--- src/rtl/note_display_ctrl_if.sv ---
// note_display_ctrl_if: note source and pixel-path signals of note_display_ctrl
interface note_display_ctrl_if;
  logic [17:0] note;
  logic        frame_start;
  logic [9:0]  pix_x;
  logic [9:0]  pix_y;
  logic [17:0] lit;
  logic        busy;
  logic        commit;
  logic        frame_miss;
  logic        pix_on;
  logic [4:0]  pix_note;
  modport master (
    output note, frame_start, pix_x, pix_y,
    input  lit, busy, commit, frame_miss, pix_on, pix_note
  );
  modport slave (
    input  note, frame_start, pix_x, pix_y,
    output lit, busy, commit, frame_miss, pix_on, pix_note
  );
endinterface

--- src/rtl/note_display_ctrl.sv ---
// note_display_ctrl: per-frame lit-note scan plus registered key-box hit test; NOTE_DISPLAY_HOLD_EN enables release hold
module note_display_ctrl #(
  parameter int X0          = 160,
  parameter int Y0          = 400,
  parameter int PITCH       = 32,
  parameter int HALF        = 10,
  parameter int MAX_BOXES   = 18,
  parameter int HOLD_FRAMES = 8
) (
  input logic clk,
  input logic reset,
  note_display_ctrl_if.slave io
);
  typedef enum logic {IDLE, SCAN} state_t;
  localparam logic [4:0]  MAXB = 5'(MAX_BOXES > 18 ? 18 : MAX_BOXES);
  localparam logic [10:0] H    = 11'(HALF);
  localparam logic [10:0] CY   = 11'(Y0);
  state_t      state_q, state_d;
  logic [17:0] note_snap_q, note_snap_d, shadow_q, shadow_d, lit_q, lit_d, hit;
  logic [4:0]  idx_q, idx_d, count_q, count_d, pix_note_q, pix_note_d;
  logic        commit_q, commit_d, frame_miss_q, frame_miss_d, pix_on_q, pix_on_d;
  logic        cand, take, inbox_y;
  logic [10:0] px, py;
  if (HOLD_FRAMES < 1 || HOLD_FRAMES > 15) begin : g_bad_hold
    $error("HOLD_FRAMES out of range 1..15");
  end
`ifdef NOTE_DISPLAY_HOLD_EN
  logic [3:0] hc_q [18];
  logic [3:0] hc_d [18];
  always_comb begin
    hc_d = hc_q;
    cand = note_snap_q[idx_q] | (hc_q[idx_q] != 4'd0);
    if (state_q == SCAN)
      hc_d[idx_q] = note_snap_q[idx_q] ? 4'(HOLD_FRAMES) : hc_q[idx_q] - {3'b0, cand};
  end
`else
  assign cand = note_snap_q[idx_q];
`endif
  assign take = cand && (count_q < MAXB);
  always_comb begin
    state_d      = state_q;
    note_snap_d  = note_snap_q;
    idx_d        = idx_q;
    count_d      = count_q;
    shadow_d     = shadow_q;
    lit_d        = lit_q;
    commit_d     = 1'b0;
    frame_miss_d = frame_miss_q | (io.frame_start && state_q == SCAN);
    if (state_q == IDLE) begin
      if (io.frame_start) begin
        state_d     = SCAN;
        note_snap_d = io.note;
        idx_d       = 5'd0;
        count_d     = 5'd0;
        shadow_d    = 18'd0;
      end
    end else begin
      shadow_d[idx_q] = take;
      count_d         = count_q + {4'b0, take};
      idx_d           = idx_q + 5'd1;
      if (idx_q == 5'd17) begin
        lit_d    = shadow_d;
        commit_d = 1'b1;
        state_d  = IDLE;
      end
    end
  end
  // bounds compared as p+HALF > c so a negative low bound needs no special case
  assign px      = {1'b0, io.pix_x};
  assign py      = {1'b0, io.pix_y};
  assign inbox_y = (py + H > CY) && (py < CY + H);
  for (genvar g = 0; g < 18; g++) begin : g_box
    localparam logic [10:0] CX = 11'(X0 + g * PITCH);
    assign hit[g] = lit_q[g] & inbox_y & (px + H > CX) & (px < CX + H);
  end
  always_comb begin
    pix_on_d   = |hit;
    pix_note_d = 5'd0;
    for (int k = 17; k >= 0; k--) pix_note_d = hit[k] ? 5'(k) : pix_note_d;
  end
  always_ff @(posedge clk) begin
    if (reset) begin
      state_q      <= IDLE;
      note_snap_q  <= '0;
      idx_q        <= '0;
      count_q      <= '0;
      shadow_q     <= '0;
      lit_q        <= '0;
      commit_q     <= 1'b0;
      frame_miss_q <= 1'b0;
      pix_on_q     <= 1'b0;
      pix_note_q   <= '0;
`ifdef NOTE_DISPLAY_HOLD_EN
      for (int k = 0; k < 18; k++) hc_q[k] <= '0;
`endif
    end else begin
      state_q      <= state_d;
      note_snap_q  <= note_snap_d;
      idx_q        <= idx_d;
      count_q      <= count_d;
      shadow_q     <= shadow_d;
      lit_q        <= lit_d;
      commit_q     <= commit_d;
      frame_miss_q <= frame_miss_d;
      pix_on_q     <= pix_on_d;
      pix_note_q   <= pix_note_d;
`ifdef NOTE_DISPLAY_HOLD_EN
      hc_q         <= hc_d;
`endif
    end
  end
  assign io.lit        = lit_q;
  assign io.busy       = state_q == SCAN;
  assign io.commit     = commit_q;
  assign io.frame_miss = frame_miss_q;
  assign io.pix_on     = pix_on_q;
  assign io.pix_note   = pix_note_q;
endmodule

--- src/flat_wrapper.sv ---
// flat-port wrapper written by rule: the top's interface ports become plain ports
module note_display_ctrl_flat 
#(
  parameter int X0          = 160,
  parameter int Y0          = 400,
  parameter int PITCH       = 32,
  parameter int HALF        = 10,
  parameter int MAX_BOXES   = 18,
  parameter int HOLD_FRAMES = 8
)
  (clk, reset, io_note, io_frame_start, io_pix_x, io_pix_y, io_lit, io_busy, io_commit, io_frame_miss, io_pix_on, io_pix_note);
  note_display_ctrl_if io_i ();
  input logic clk;
  input logic reset;
  input wire logic [$bits(io_i.note)-1:0] io_note;
  input wire logic [$bits(io_i.frame_start)-1:0] io_frame_start;
  input wire logic [$bits(io_i.pix_x)-1:0] io_pix_x;
  input wire logic [$bits(io_i.pix_y)-1:0] io_pix_y;
  output wire logic [$bits(io_i.lit)-1:0] io_lit;
  output wire logic [$bits(io_i.busy)-1:0] io_busy;
  output wire logic [$bits(io_i.commit)-1:0] io_commit;
  output wire logic [$bits(io_i.frame_miss)-1:0] io_frame_miss;
  output wire logic [$bits(io_i.pix_on)-1:0] io_pix_on;
  output wire logic [$bits(io_i.pix_note)-1:0] io_pix_note;
  assign io_i.note = io_note;
  assign io_i.frame_start = io_frame_start;
  assign io_i.pix_x = io_pix_x;
  assign io_i.pix_y = io_pix_y;
  assign io_lit = io_i.lit;
  assign io_busy = io_i.busy;
  assign io_commit = io_i.commit;
  assign io_frame_miss = io_i.frame_miss;
  assign io_pix_on = io_i.pix_on;
  assign io_pix_note = io_i.pix_note;
  note_display_ctrl #(.X0(X0), .Y0(Y0), .PITCH(PITCH), .HALF(HALF), .MAX_BOXES(MAX_BOXES), .HOLD_FRAMES(HOLD_FRAMES)) u_core (.clk(clk), .reset(reset), .io(io_i));
endmodule
--- config.mk ---
export PLATFORM = asap7
export DESIGN_NAME = note_display_ctrl_flat
export DESIGN_NICKNAME = d
export VERILOG_FILES = /design/src/rtl/note_display_ctrl_if.sv /design/src/rtl/note_display_ctrl.sv /design/src/flat_wrapper.sv
export SDC_FILE = /design/constraint.sdc
export NUM_CORES = 1
export LEC_CHECK = 0
export ABC_AREA = 1
export BUFFER_PORTS_ARGS = -buffer_cell BUFx2_ASAP7_75t_R
export CAP_MARGIN = 10
export CORE_MARGIN = 1
export CORE_UTILIZATION = 55
export CORNER = WC
export CTS_CLUSTER_DIAMETER = 30
export DETAILED_ROUTE_END_ITERATION = 12
export GPL_TIMING_DRIVEN = 0
export PLACE_DENSITY = 0.78
export SLEW_MARGIN = 30
export SYNTH_ARGS = -nofsm -noshare
export SYNTH_HDL_FRONTEND = slang
export SYNTH_SLANG_ARGS = --single-unit
--- constraint.sdc ---
# times in ps, capacitances in fF
create_clock -name clk -period 1130 [get_ports clk]
set_input_delay 226 -clock clk [delete_from_list [all_inputs] [get_ports clk]]
set_output_delay 226 -clock clk [all_outputs]
set_load 10 [all_outputs]
# Word level (Yosys, flattened, before mapping)
# Index checks and enable logic that the tools add are counted.
dict set report classes {
  shift 0
  addsub 4
  n_div 0
  muxes 31
  order_cmp 41
  n_bitwise 56
  eq_ne 1
  reduce_logical 14
  n_mul 0
}
# op count
set ops {}
lappend ops {{> comparator 11 x 9 -> 1 bit (second input constant)} 9}
lappend ops {{< comparator 10 x 9 -> 1 bit (second input constant)} 9}
lappend ops {{> comparator 11 x 10 -> 1 bit (second input constant)} 7}
lappend ops {{< comparator 10 bit (second input constant)} 7}
lappend ops {{bitwise AND 1 bit} 54}
lappend ops {{2-to-1 mux 18 bit} 2}
lappend ops {{> comparator 11 x 8 -> 1 bit (second input constant)} 3}
lappend ops {{2-to-1 mux 4 bit} 8}
lappend ops {{< comparator 10 x 8 -> 1 bit (second input constant)} 3}
lappend ops {{2-to-1 mux 5 bit} 5}
lappend ops {{adder 10 x 4 -> 11 bit (second input constant)} 2}
lappend ops {{bitwise mux 18 bit} 1}
lappend ops {{OR reduction 18 bit} 1}
lappend ops {{OR reduction 17 bit} 1}
lappend ops {{2-to-1 mux 3 bit} 4}
lappend ops {{OR reduction 9 bit} 1}
lappend ops {{2-to-1 mux 1 bit} 7}
lappend ops {{< comparator 5 x 6 -> 1 bit (second input constant)} 1}
lappend ops {{adder 5 x 1 -> 5 bit} 1}
lappend ops {{adder 5 x 1 -> 5 bit (second input constant)} 1}
lappend ops {{binary-select mux 1 bit (select 5 bit)} 1}
lappend ops {{demux 1 bit (select 5 bit)} 1}
lappend ops {{equality test 5 bit (second input constant)} 1}
lappend ops {{greater-or-equal comparator 5 x 1 -> 1 bit (second input constant)} 1}
lappend ops {{other kinds (10)} 16}
dict set report totals {
  output_inout_bits 27
  rom_bits 0
  mem_bits_rw 0
  in_bits 41
  latchBits 0
  word_cells 161
  regBits 73
  mem_count 0
}

# Depth between registers and ports, before layout
# Gate-level depths: netlist (run 1).
dict set report depth {
  ltp_word 23
  depth_mapped 15
  mapped_depth_nobuf 14
}

# Worst setup path after synthesis (run 1)
# No wires, ideal clock.
dict set report synth_timing {
  kind {input -> register}
  from {input port io_pix_x[5]}
  to {register u_core.pix_note_q[3] (netlist: u_core.io.pix_note[3])}
  required_time_ps 1100.0
  n_path_buf 1
  setup_ps 30.0
  t_arrival_ps 634.3
  path_slack_ps 465.7
  path_stages 15
  path_cell_list {BUFx3 > NAND2x1 > NOR2x2 > NAND2x2 > OAI21x1 > INVx4 > NOR2x2 > NAND2x2 > NOR2x2 > NOR2x2 > INVx2 > AOI21x1 > NAND2x2 > NOR2x1 > NOR2x1}
}
dict set report synth_between {
  elab_chain_len 13
  elab_cells_between_ends 79
  classes_between {1 x add/sub; 34 x order compare; 9 x mux; 34 x bitwise; 1 x reduce/logical}
}
# element line
set synth_lines {}
lappend synth_lines {{from (decl)} flat_wrapper.sv:17} ;# input wire logic [$bits(io_i.pix_x)-1:0] io_pix_x;
lappend synth_lines {{adder 10 x 4 -> 11 bit} note_display_ctrl.sv:74} ;# assign hit[g] = lit_q[g] & inbox_y & (px + H > CX) & (px < CX + H);
lappend synth_lines {{> comparator 11 x 10 -> 1 bit} note_display_ctrl.sv:74}
lappend synth_lines {{bitwise AND 1 bit (2 in series)} note_display_ctrl.sv:74}
lappend synth_lines {{2-to-1 mux 5 bit} note_display_ctrl.sv:79} ;# for (int k = 17; k >= 0; k--) pix_note_d = hit[k] ? 5'(k) : pix_note_d;
lappend synth_lines {{2-to-1 mux 4 bit (8 in series)} note_display_ctrl.sv:79}
lappend synth_lines {{to (signal assigned)} note_display_ctrl.sv:106} ;# pix_note_q <= pix_note_d;
lappend synth_lines {{to (decl)} note_display_ctrl.sv:20} ;# logic [4:0] idx_q, idx_d, count_q, count_d, pix_note_q, pix_note_d;
# Parallel ways exist; a longest one is shown, timed or not.
# A chain may end at the register's enable or synchronous reset.

# Final worst setup path (run 1)
dict set report layout_timing {
  from {register u_core.state_q (netlist: u_core.io.busy)}
  to {output port io_busy}
}
# element line
set layout_lines {}
lappend layout_lines {{from (decl)} note_display_ctrl.sv:18} ;# state_t state_q, state_d;
lappend layout_lines {{from (signal assigned)} note_display_ctrl.sv:97} ;# state_q <= state_d;
lappend layout_lines {{to (decl)} flat_wrapper.sv:20} ;# output wire logic [$bits(io_i.busy)-1:0] io_busy;
# No word-level cell between the ends.

==> results of run 1 <==
kinds of logic after synthesis:
group	share of synthesized area, %
AND/OR/NAND/NOR	34.6
AO/OA/AOI/OAI	27.9
buffers and inverters	9.33
flip-flops	28.2
placed cells by master, fill, tap and decap left out, types with 2 or more instances in the layout:
cell / n
AND2x2: 52
AND3x1: 14
AND4x1: 3
AO21x1: 45
AO22x1: 21
AOI211x1: 7
AOI21x1: 40
AOI22x1: 10
BUFx2: 86
BUFx4: 9
DFFHQNx1: 72
INVx1: 108
INVx2: 4
INVx3: 6
NAND2x1: 58
NAND2x2: 4
NAND3x1: 18
NOR2x1: 92
NOR2x2: 5
NOR3x1: 10
OA211x2: 2
OA21x2: 35
OAI21x1: 20
OR3x1: 8
stage by stage:
stage | utilization [%] | std cells | area (um^2)
finish | 63.1 | 822 | 83.1
CTS | 63.1 | 822 | 83.1
floorplan | - | 659 | 74.5
detailed placement | 62.0 | 806 | 81.6
global placement | 62.0 | 806 | 81.6
global route | 63.1 | 822 | 83.1
area by class of cell:
type / instances / area (um^2) / share of cell area (%)
Clock buffer: 11 / 1.20 / 1.44
Multi-Input combinational cell: 449 / 46.6 / 56.0
Sequential cell: 72 / 21.0 / 25.3
Timing Repair Buffer: 63 / 4.59 / 5.52
Tap cell: 84 / 2.45 / 2.95
Clock inverter: 5 / 0.365 / 0.438
Inverter: 114 / 5.12 / 6.16
Buffer: 24 / 1.84 / 2.21
flip-flops by register name (all words and copies together), names as in the netlist:
| signal | cells |
|---|---|
| u_core.io.lit | 18 |
| u_core.note_snap_q | 18 |
| u_core.shadow_q | 17 |
| u_core.count_q | 5 |
| u_core.idx_q | 5 |
| u_core.io.pix_note | 5 |
| u_core.io.busy | 1 |
| u_core.io.commit | 1 |
| u_core.io.frame_miss | 1 |
| u_core.io.pix_on | 1 |
worst min-delay path by stage:
| stage | from | endpoint | slack [ps] | cells after the start |
|---|---|---|---|---|
| after floorplan | u_core.count_q[4] | u_core.count_q[4] | 76 | 1 |
| after global placement | u_core.count_q[4] | u_core.count_q[4] | 79 | 1 |
| after detailed placement | u_core.count_q[4] | u_core.count_q[4] | 79 | 1 |
| after CTS | u_core.count_q[4] | u_core.count_q[4] | 79 | 1 |
| after global routing | u_core.count_q[4] | u_core.count_q[4] | 81 | 1 |
| final | u_core.count_q[4] | u_core.count_q[4] | 79 | 1 |
power breakdown:
part | leakage (nW) | switching, mW | internal, mW
Clock | 25.3 | 0.0210 | 0.0162
Combinational | 805 | 0.0157 | 0.00898
Sequential | 187 | 0.000593 | 0.0609
per-layer routing:
metal | routed length [um] | vias to the layer above
M1 | - | 2275
M2 | 604 | 2962
M3 | 682 | 369
M4 | 169 | 61
M5 | 50 | 0
M6 | 0 | 0
M7 | 0 | -
==> summary.txt, run 1 <==
Drt
  • Initial DRC Count: 101
  • Post-DR wirelength/cell: 1.83 um
  • Via count: 5667
  • DRC Markers: 0
  • DRT Wirelength: 1510 um
  • Vias per inst: 6.89
  • DRT Pass-1 Iters: 4
  • ANT nets after route: 0

Floorplanning
  • Ports: 68
  • Die area: 186 um^2
  • Die Y: 13.6 um
  • Row cnt: 42
  • Chip width: 13.6 um
  • Initial core utilization: 56.6%
  • Core area: 132 um^2

Synthesis
  • Post-Syn Instances: 659
  • Top post-synthesis cells by count: 108 x INVx1, 92 x NOR2x1, 72 x DFFHQNx1
  • Top cells by area, synth: DFFHQNx1 28%, NOR2x1 11%, NAND2x1 6.8%, INVx1 6.3%, AOI21x1 6.3%
  • FFs w/ async S/R, synth: 0%
  • Yosys cell types: 31
  • #FFs+latches synth: 72
  • Most frequent cell after synthesis: INVx1
  • Netlist Area Pre-Place: 74.5 um^2
  • Primary FF master, synth: DFFHQNx1
  • Leading area contributor after synthesis: DFFHQNx1
  • Synthesized Nets: 700
  • Synth top area share: 28.2%
  • Seq/Total Area, Yosys: 28.2%
  • Ys Warns: 1
  • Avg Cell Area, Syn: 0.113 um^2

CTS
  • CTS max path bufs: 2
  • CTS tree: done
  • Post-CTS Resized: 0
  • Worst-path clk slew: 35 ps
  • Htree depth: 3
  • # Post-CTS Setup Buffers: 0
  • Hold-fix buffers, CTS: 0
  • Cts bufs inserted: 9
  • Worst-skew pair later-pin latency: 92 ps
  • CTS root buffer: BUFx4
  • CTS Sinks: 72

Timing
  • Worst-Margin Slew: 171 ps
  • Slack of the critical path: 484 ps
  • Setup total negative slack: 0 ps
  • Setup violations, final: 0
  • Relative slew slack: 46.6%
  • RSZ-0062 raised after global routing: no
  • Pins Over Slew Limit: 0
  • Final Hold Viols: 0
  • Hold slack: 78.9 ps
  • Skew final: 5.94 ps
  • Fin crit share: 57.2%
  • Tmin final: 646 ps
  • Max Fclk: 1550 MHz

Final layout
  • Share of layout cells above drive strength 1: 28.5%
  • Synth-to-layout area growth: 11.5%
  • FILL cells: 728
  • Ant diodes: 0
  • Final #Nets: 774

Worst setup path
  • Worst EP required: 904 ps
  • Worst Path Max Fanout: 10
  • Reg2reg end: u_core.shadow_q[4]
  • Most numerous cell on the critical path: BUFx2
  • Critical path's slowest cell: DFFHQNx1
  • CP Cell Sequence: INVx1, BUFx2, BUFx2, BUFx2
  • CP Capture Type: primary output
  • Crit. Startpoint: u_core.io.busy
  • CP arrival: 420 ps
  • Stages on the worst setup path: 4
  • CP Capture Point: io_busy
  • Crit Path Class: register to primary output
  • Buf+Inv Stages, Crit Path: 4
  • CP delay by family, top: buffers and inverters
  • Crit-path max cell delay: 103 ps
  • Reg2reg start: u_core.idx_q[1]
  • Reg2Reg Depth: 10
  • CP startpoint kind: register
  • Reg2reg setup slack: 593 ps

Placed design
  • # port buffers: 63
  • GP Congestion: 0.596
  • Pre-CTS WS: 404 ps
  • Dpl hpwl: 1230 um

Pwr
  • LEAKAGE: 1020 nW
  • Design Power: 124 uW
  • Power Density: 1500 nW/um^2
  • VDD IR-drop max: 0.000661 V

Global routing
  • Largest net degree at the start of global routing: 13
  • GRT M3 Usage: 19.2%
  • Remaining global-route overflow: 0
  • GRT Overall Usage: 10.3%
  • First-pass GRT wire length: 2440 um
  • M4 Use GR: 3.21%
  • Vias in the first global route: 5367
  • M2 Use GR: 25.3%
  • GRT Max-Usage Layer: M2

Run status
  • Outcome: finished, final reports clean

Flow run
  • Max-cap violation count: 0

Hold path
  • Hold WC Path Type: register to register
No activity file was read; power rests on OpenSTA's default activity.
==> run 2: changes to the inputs <==
--- a/config.mk
+++ b/config.mk
@@ -5,16 +5,16 @@
 export SDC_FILE = /design/constraint.sdc
 export NUM_CORES = 1
 export LEC_CHECK = 0
-export ABC_AREA = 1
+export ABC_AREA = 0
 export BUFFER_PORTS_ARGS = -buffer_cell BUFx2_ASAP7_75t_R
 export CAP_MARGIN = 10
 export CORE_MARGIN = 1
-export CORE_UTILIZATION = 55
+export CORE_UTILIZATION = 54
 export CORNER = WC
 export CTS_CLUSTER_DIAMETER = 30
 export DETAILED_ROUTE_END_ITERATION = 12
 export GPL_TIMING_DRIVEN = 0
-export PLACE_DENSITY = 0.78
+export PLACE_DENSITY = 0.8
 export SLEW_MARGIN = 30
 export SYNTH_ARGS = -nofsm -noshare
 export SYNTH_HDL_FRONTEND = slang
==> constraint.sdc (replaced) <==
# times in ps, capacitances in fF
create_clock -name clk -period 518 [get_ports clk]
set_input_delay 103.6 -clock clk [delete_from_list [all_inputs] [get_ports clk]]
set_output_delay 103.6 -clock clk [all_outputs]
set_load 10 [all_outputs]
==> summary.txt, run 2 <==
Synthesis
  • Post-Syn Instances: 623 (was 659)
  • Avg Cell Area, Syn: 0.119 um^2 (was 0.113 um^2)
  • Top post-synthesis cells by count: 72 x DFFHQNx1, 57 x INVx1, 56 x BUFx2 (was 108 x INVx1, 92 x NOR2x1, 72 x DFFHQNx1)
  • Most frequent cell after synthesis: DFFHQNx1 (was INVx1)
  • Yosys cell types: 43 (was 31)
  • Synth top area share: 28.3% (was 28.2%)
  • #FFs+latches synth: 72 (unchanged)
  • Seq/Total Area, Yosys: 28.3% (was 28.2%)
  • Leading area contributor after synthesis: DFFHQNx1 (unchanged)
  • Synthesized Nets: 664 (was 700)
  • FFs w/ async S/R, synth: 0% (unchanged)
  • Netlist Area Pre-Place: 74.2 um^2 (was 74.5 um^2)
  • Ys Warns: 1 (unchanged)
  • Top cells by area, synth: DFFHQNx1 28%, OA211x2 8.0%, BUFx2 5.5%, AND4x1 4.8%, OAI21x1 4.6% (was DFFHQNx1 28%, NOR2x1 11%, NAND2x1 6.8%, INVx1 6.3%, AOI21x1 6.3%)
  • Primary FF master, synth: DFFHQNx1 (unchanged)

Placed design
  • Inst Count DP: 769 (was 806)
  • Dpl hpwl: 1330 um (was 1230 um)
  • GP Congestion: 0.566 (was 0.596)
  • # port buffers: 60 (was 63)
  • Placed cell areas: 81.1 um^2 (was 81.6 um^2)

Global routing
  • Vias in the first global route: 5663 (was 5367)
  • Remaining global-route overflow: 0 (unchanged)
  • Largest net degree at the start of global routing: 13 (unchanged)
  • First-pass GRT wire length: 2670 um (was 2440 um)
  • GRT Overall Usage: 10.9% (was 10.3%)

Worst setup path
  • Reg2reg start: u_core.idx_q[1] (unchanged)
  • Reg2Reg Depth: 10 (unchanged)
  • Crit-path max cell delay: 102 ps (was 103 ps)
  • CP Cell Sequence: BUFx6f, NAND2x1, OA211x2, OR3x1, AO32x1, AO21x2, BUFx6f, AND4x1, OA211x2, BUFx3 (was INVx1, BUFx2, BUFx2, BUFx2)
  • CP startpoint kind: register (unchanged)
  • CP Capture Point: u_core.shadow_q[15] (was io_busy)
  • Critical path's slowest cell: DFFHQNx1 (unchanged)
  • Reg2reg setup slack: 10 ps (was 593 ps)
  • Crit. Startpoint: u_core.idx_q[1] (was u_core.io.busy)
  • Reg2reg end: u_core.shadow_q[15] (was u_core.shadow_q[4])
  • CP Capture Type: register (was primary output)
  • CP arrival: 599 ps (was 420 ps)
  • Crit Path Class: register to register (was register to primary output)
  • Worst EP required: 609 ps (was 904 ps)
  • Worst Path Max Fanout: 9 (was 10)

Timing
  • Setup violations, final: 0 (unchanged)
  • Skew final: 7.17 ps (was 5.94 ps)
  • Setup total negative slack: 0 ps (unchanged)
  • Worst-Margin Slew: 127 ps (was 171 ps)
  • Final Hold Viols: 0 (unchanged)
  • Max Fclk: 1970 MHz
  • Pins Over Slew Limit: 0 (unchanged)
  • Relative slew slack: 60.4% (was 46.6%)
  • Fin crit share: 98.1%
  • RSZ-0062 raised after global routing: yes (was no)
  • Tmin final: 508 ps

Final layout
  • Fin cells: 792 (was 822)
  • FILL cells: 743 (was 728)
  • Synth-to-layout area growth: 12.4% (was 11.5%)
  • Ant diodes: 0 (unchanged)
  • Final #Nets: 742 (was 774)
  • Register Area: 21.0 um^2 (unchanged)
  • Commonest non-fill, non-tap cell in the layout: BUFx2 (was INVx1)
  • Final core occ: 61.6% (was 63.1%)
  • Share of layout cells above drive strength 1: 43.8% (was 28.5%)
  • Multi-input logic area: 43.2 um^2 (was 46.6 um^2)
  • Commonest cells after routing, fill and taps aside: 118 x BUFx2, 72 x DFFHQNx1, 56 x INVx1, 51 x OA211x2, 37 x NAND2x1 (was 108 x INVx1, 92 x NOR2x1, 86 x BUFx2, 72 x DFFHQNx1, 58 x NAND2x1)
  • Finished Cell Area: 83.4 um^2 (was 83.1 um^2)

CTS
  • Htree depth: 3 (unchanged)
  • CTS tree: done (unchanged)
  • Cts bufs inserted: 9 (unchanged)
  • CTS Sinks: 72 (unchanged)
  • CTS root buffer: BUFx4 (unchanged)
  • CTS max path bufs: 2 (unchanged)
  • Worst-path clk slew: 38 ps (was 35 ps)
  • Worst-skew pair later-pin latency: 94 ps (was 92 ps)

Hold path
  • Hold WC Path Type: primary input to register (was register to register)

Drt
  • DRT Pass-1 Iters: 4 (unchanged)
  • Initial DRC Count: 128 (was 101)
  • ANT nets after route: 0 (unchanged)
  • Post-DR wirelength/cell: 2.19 um (was 1.83 um)
  • DRC Markers: 0 (unchanged)
  • Via count: 6188 (was 5667)
  • Vias per inst: 7.81 (was 6.89)
  • DRT Wirelength: 1730 um (was 1510 um)

Run status
  • Outcome: finished, final reports clean (unchanged)

Floorplanning
  • Die area: 188 um^2 (was 186 um^2)
  • Chip width: 13.7 um (was 13.6 um)
  • Core area: 135 um^2 (was 132 um^2)
  • Ports: 68 (unchanged)
  • Row cnt: 43 (was 42)
  • Initial core utilization: 54.8% (was 56.6%)
  • Die Y: 13.7 um (was 13.6 um)

Pwr
  • VDD IR-drop max: 0.00192 V (was 0.000661 V)
  • Power Density: 3480 nW/um^2 (was 1500 nW/um^2)
  • LEAKAGE: 1080 nW (was 1020 nW)
  • Design Power: 290 uW (was 124 uW)

Flow run
  • Max-cap violation count: 0 (unchanged)
==> run 2: cell types whose count changed after synthesis, moves of 29 or more <==
cell,change
OA211x2,+49
AND2x2,-29
BUFx2,+34
OR2x2,+29
NOR2x1,-73
AND4x1,+32
INVx1,-51
==> run 2: logic make-up after synthesis <==
family	count (synthesis)	synth area share, %
flip-flops	72	28.3
XOR/XNOR	4	0.864
buffers and inverters	148	13.7
AND/OR/NAND/NOR	214	27.5
AO/OA/AOI/OAI	185	29.7
==> run 2: how the worst min path moves through the flow <==
stage                           start  cells past startpoint  slack, ps                end
floorplan           u_core.io.lit[16]                      1         75  u_core.io.lit[16]
finish                          reset                      2         48    u_core.idx_q[3]
global route                    reset                      2         43    u_core.idx_q[3]
CTS                             reset                      2         49    u_core.idx_q[3]
global placement    u_core.io.lit[16]                      1         78  u_core.io.lit[16]
detailed placement  u_core.io.lit[16]                      1         78  u_core.io.lit[16]
==> run 2: layer usage <==
metal  part of all wire [%]  track usage, %  routed length [um]  vias up
M7                        0               0                   0        -
M6                        0               0                   0        0
M5                      3.9            3.39                  67        0
M4                       11            2.48                 186       76
M3                       50            22.9                 873      496
M2                       35            23.9                 605     3262
M1                        -               -                   -     2354
==> run 2: critical path: cells and delay by family, from the launching register on <==
kind            cells  cell delay, ps
compound gates      4             208
simple gates        3              85
buf+inv             3             107
flops               1             102
==> run 2: area by class of cell <==
cell class              instances  area share, %
plain buffers                  86           8.88
multi-input cells             403           51.7
clock inverters                 4          0.384
inverters                      62           3.42
clock buffers                  12           1.52
flip-flops and latches         72           25.2
repair buffers                 67           5.91
well taps                      86           3.01
==> run 2: through the flow <==
| step | hold WS, ps | setup slack, ps |
|---|---|---|
| 3_3_place_gp | 77.5 | -49.0 |
| 6_report | 47.8 | 9.78 |
| 4_1_cts | 49.2 | 3.49 |
| 3_5_place_dp | 78.2 | -54.7 |
| 5_1_grt | 42.6 | -0.977 |
| 2_1_floorplan | 74.6 | 18.6 |
==> run 2: power breakdown <==
| group | leakage, nW | internal, mW | switching, mW | total, mW |
|---|---|---|---|---|
| clock | 25.5 | 0.0355 | 0.0469 | 0.0824 |
| combinational | 864 | 0.0326 | 0.0355 | 0.0690 |
| sequential | 190 | 0.135 | 0.00349 | 0.139 |
==> run 2: what timing repair did <==
action,4_1_cts,5_1_grt
endpoints found under the setup margin,15,17
setup buffers,2,4
pin swaps,0,4
cloned,0,1
hold buffers,0,0
resized for setup,1,8
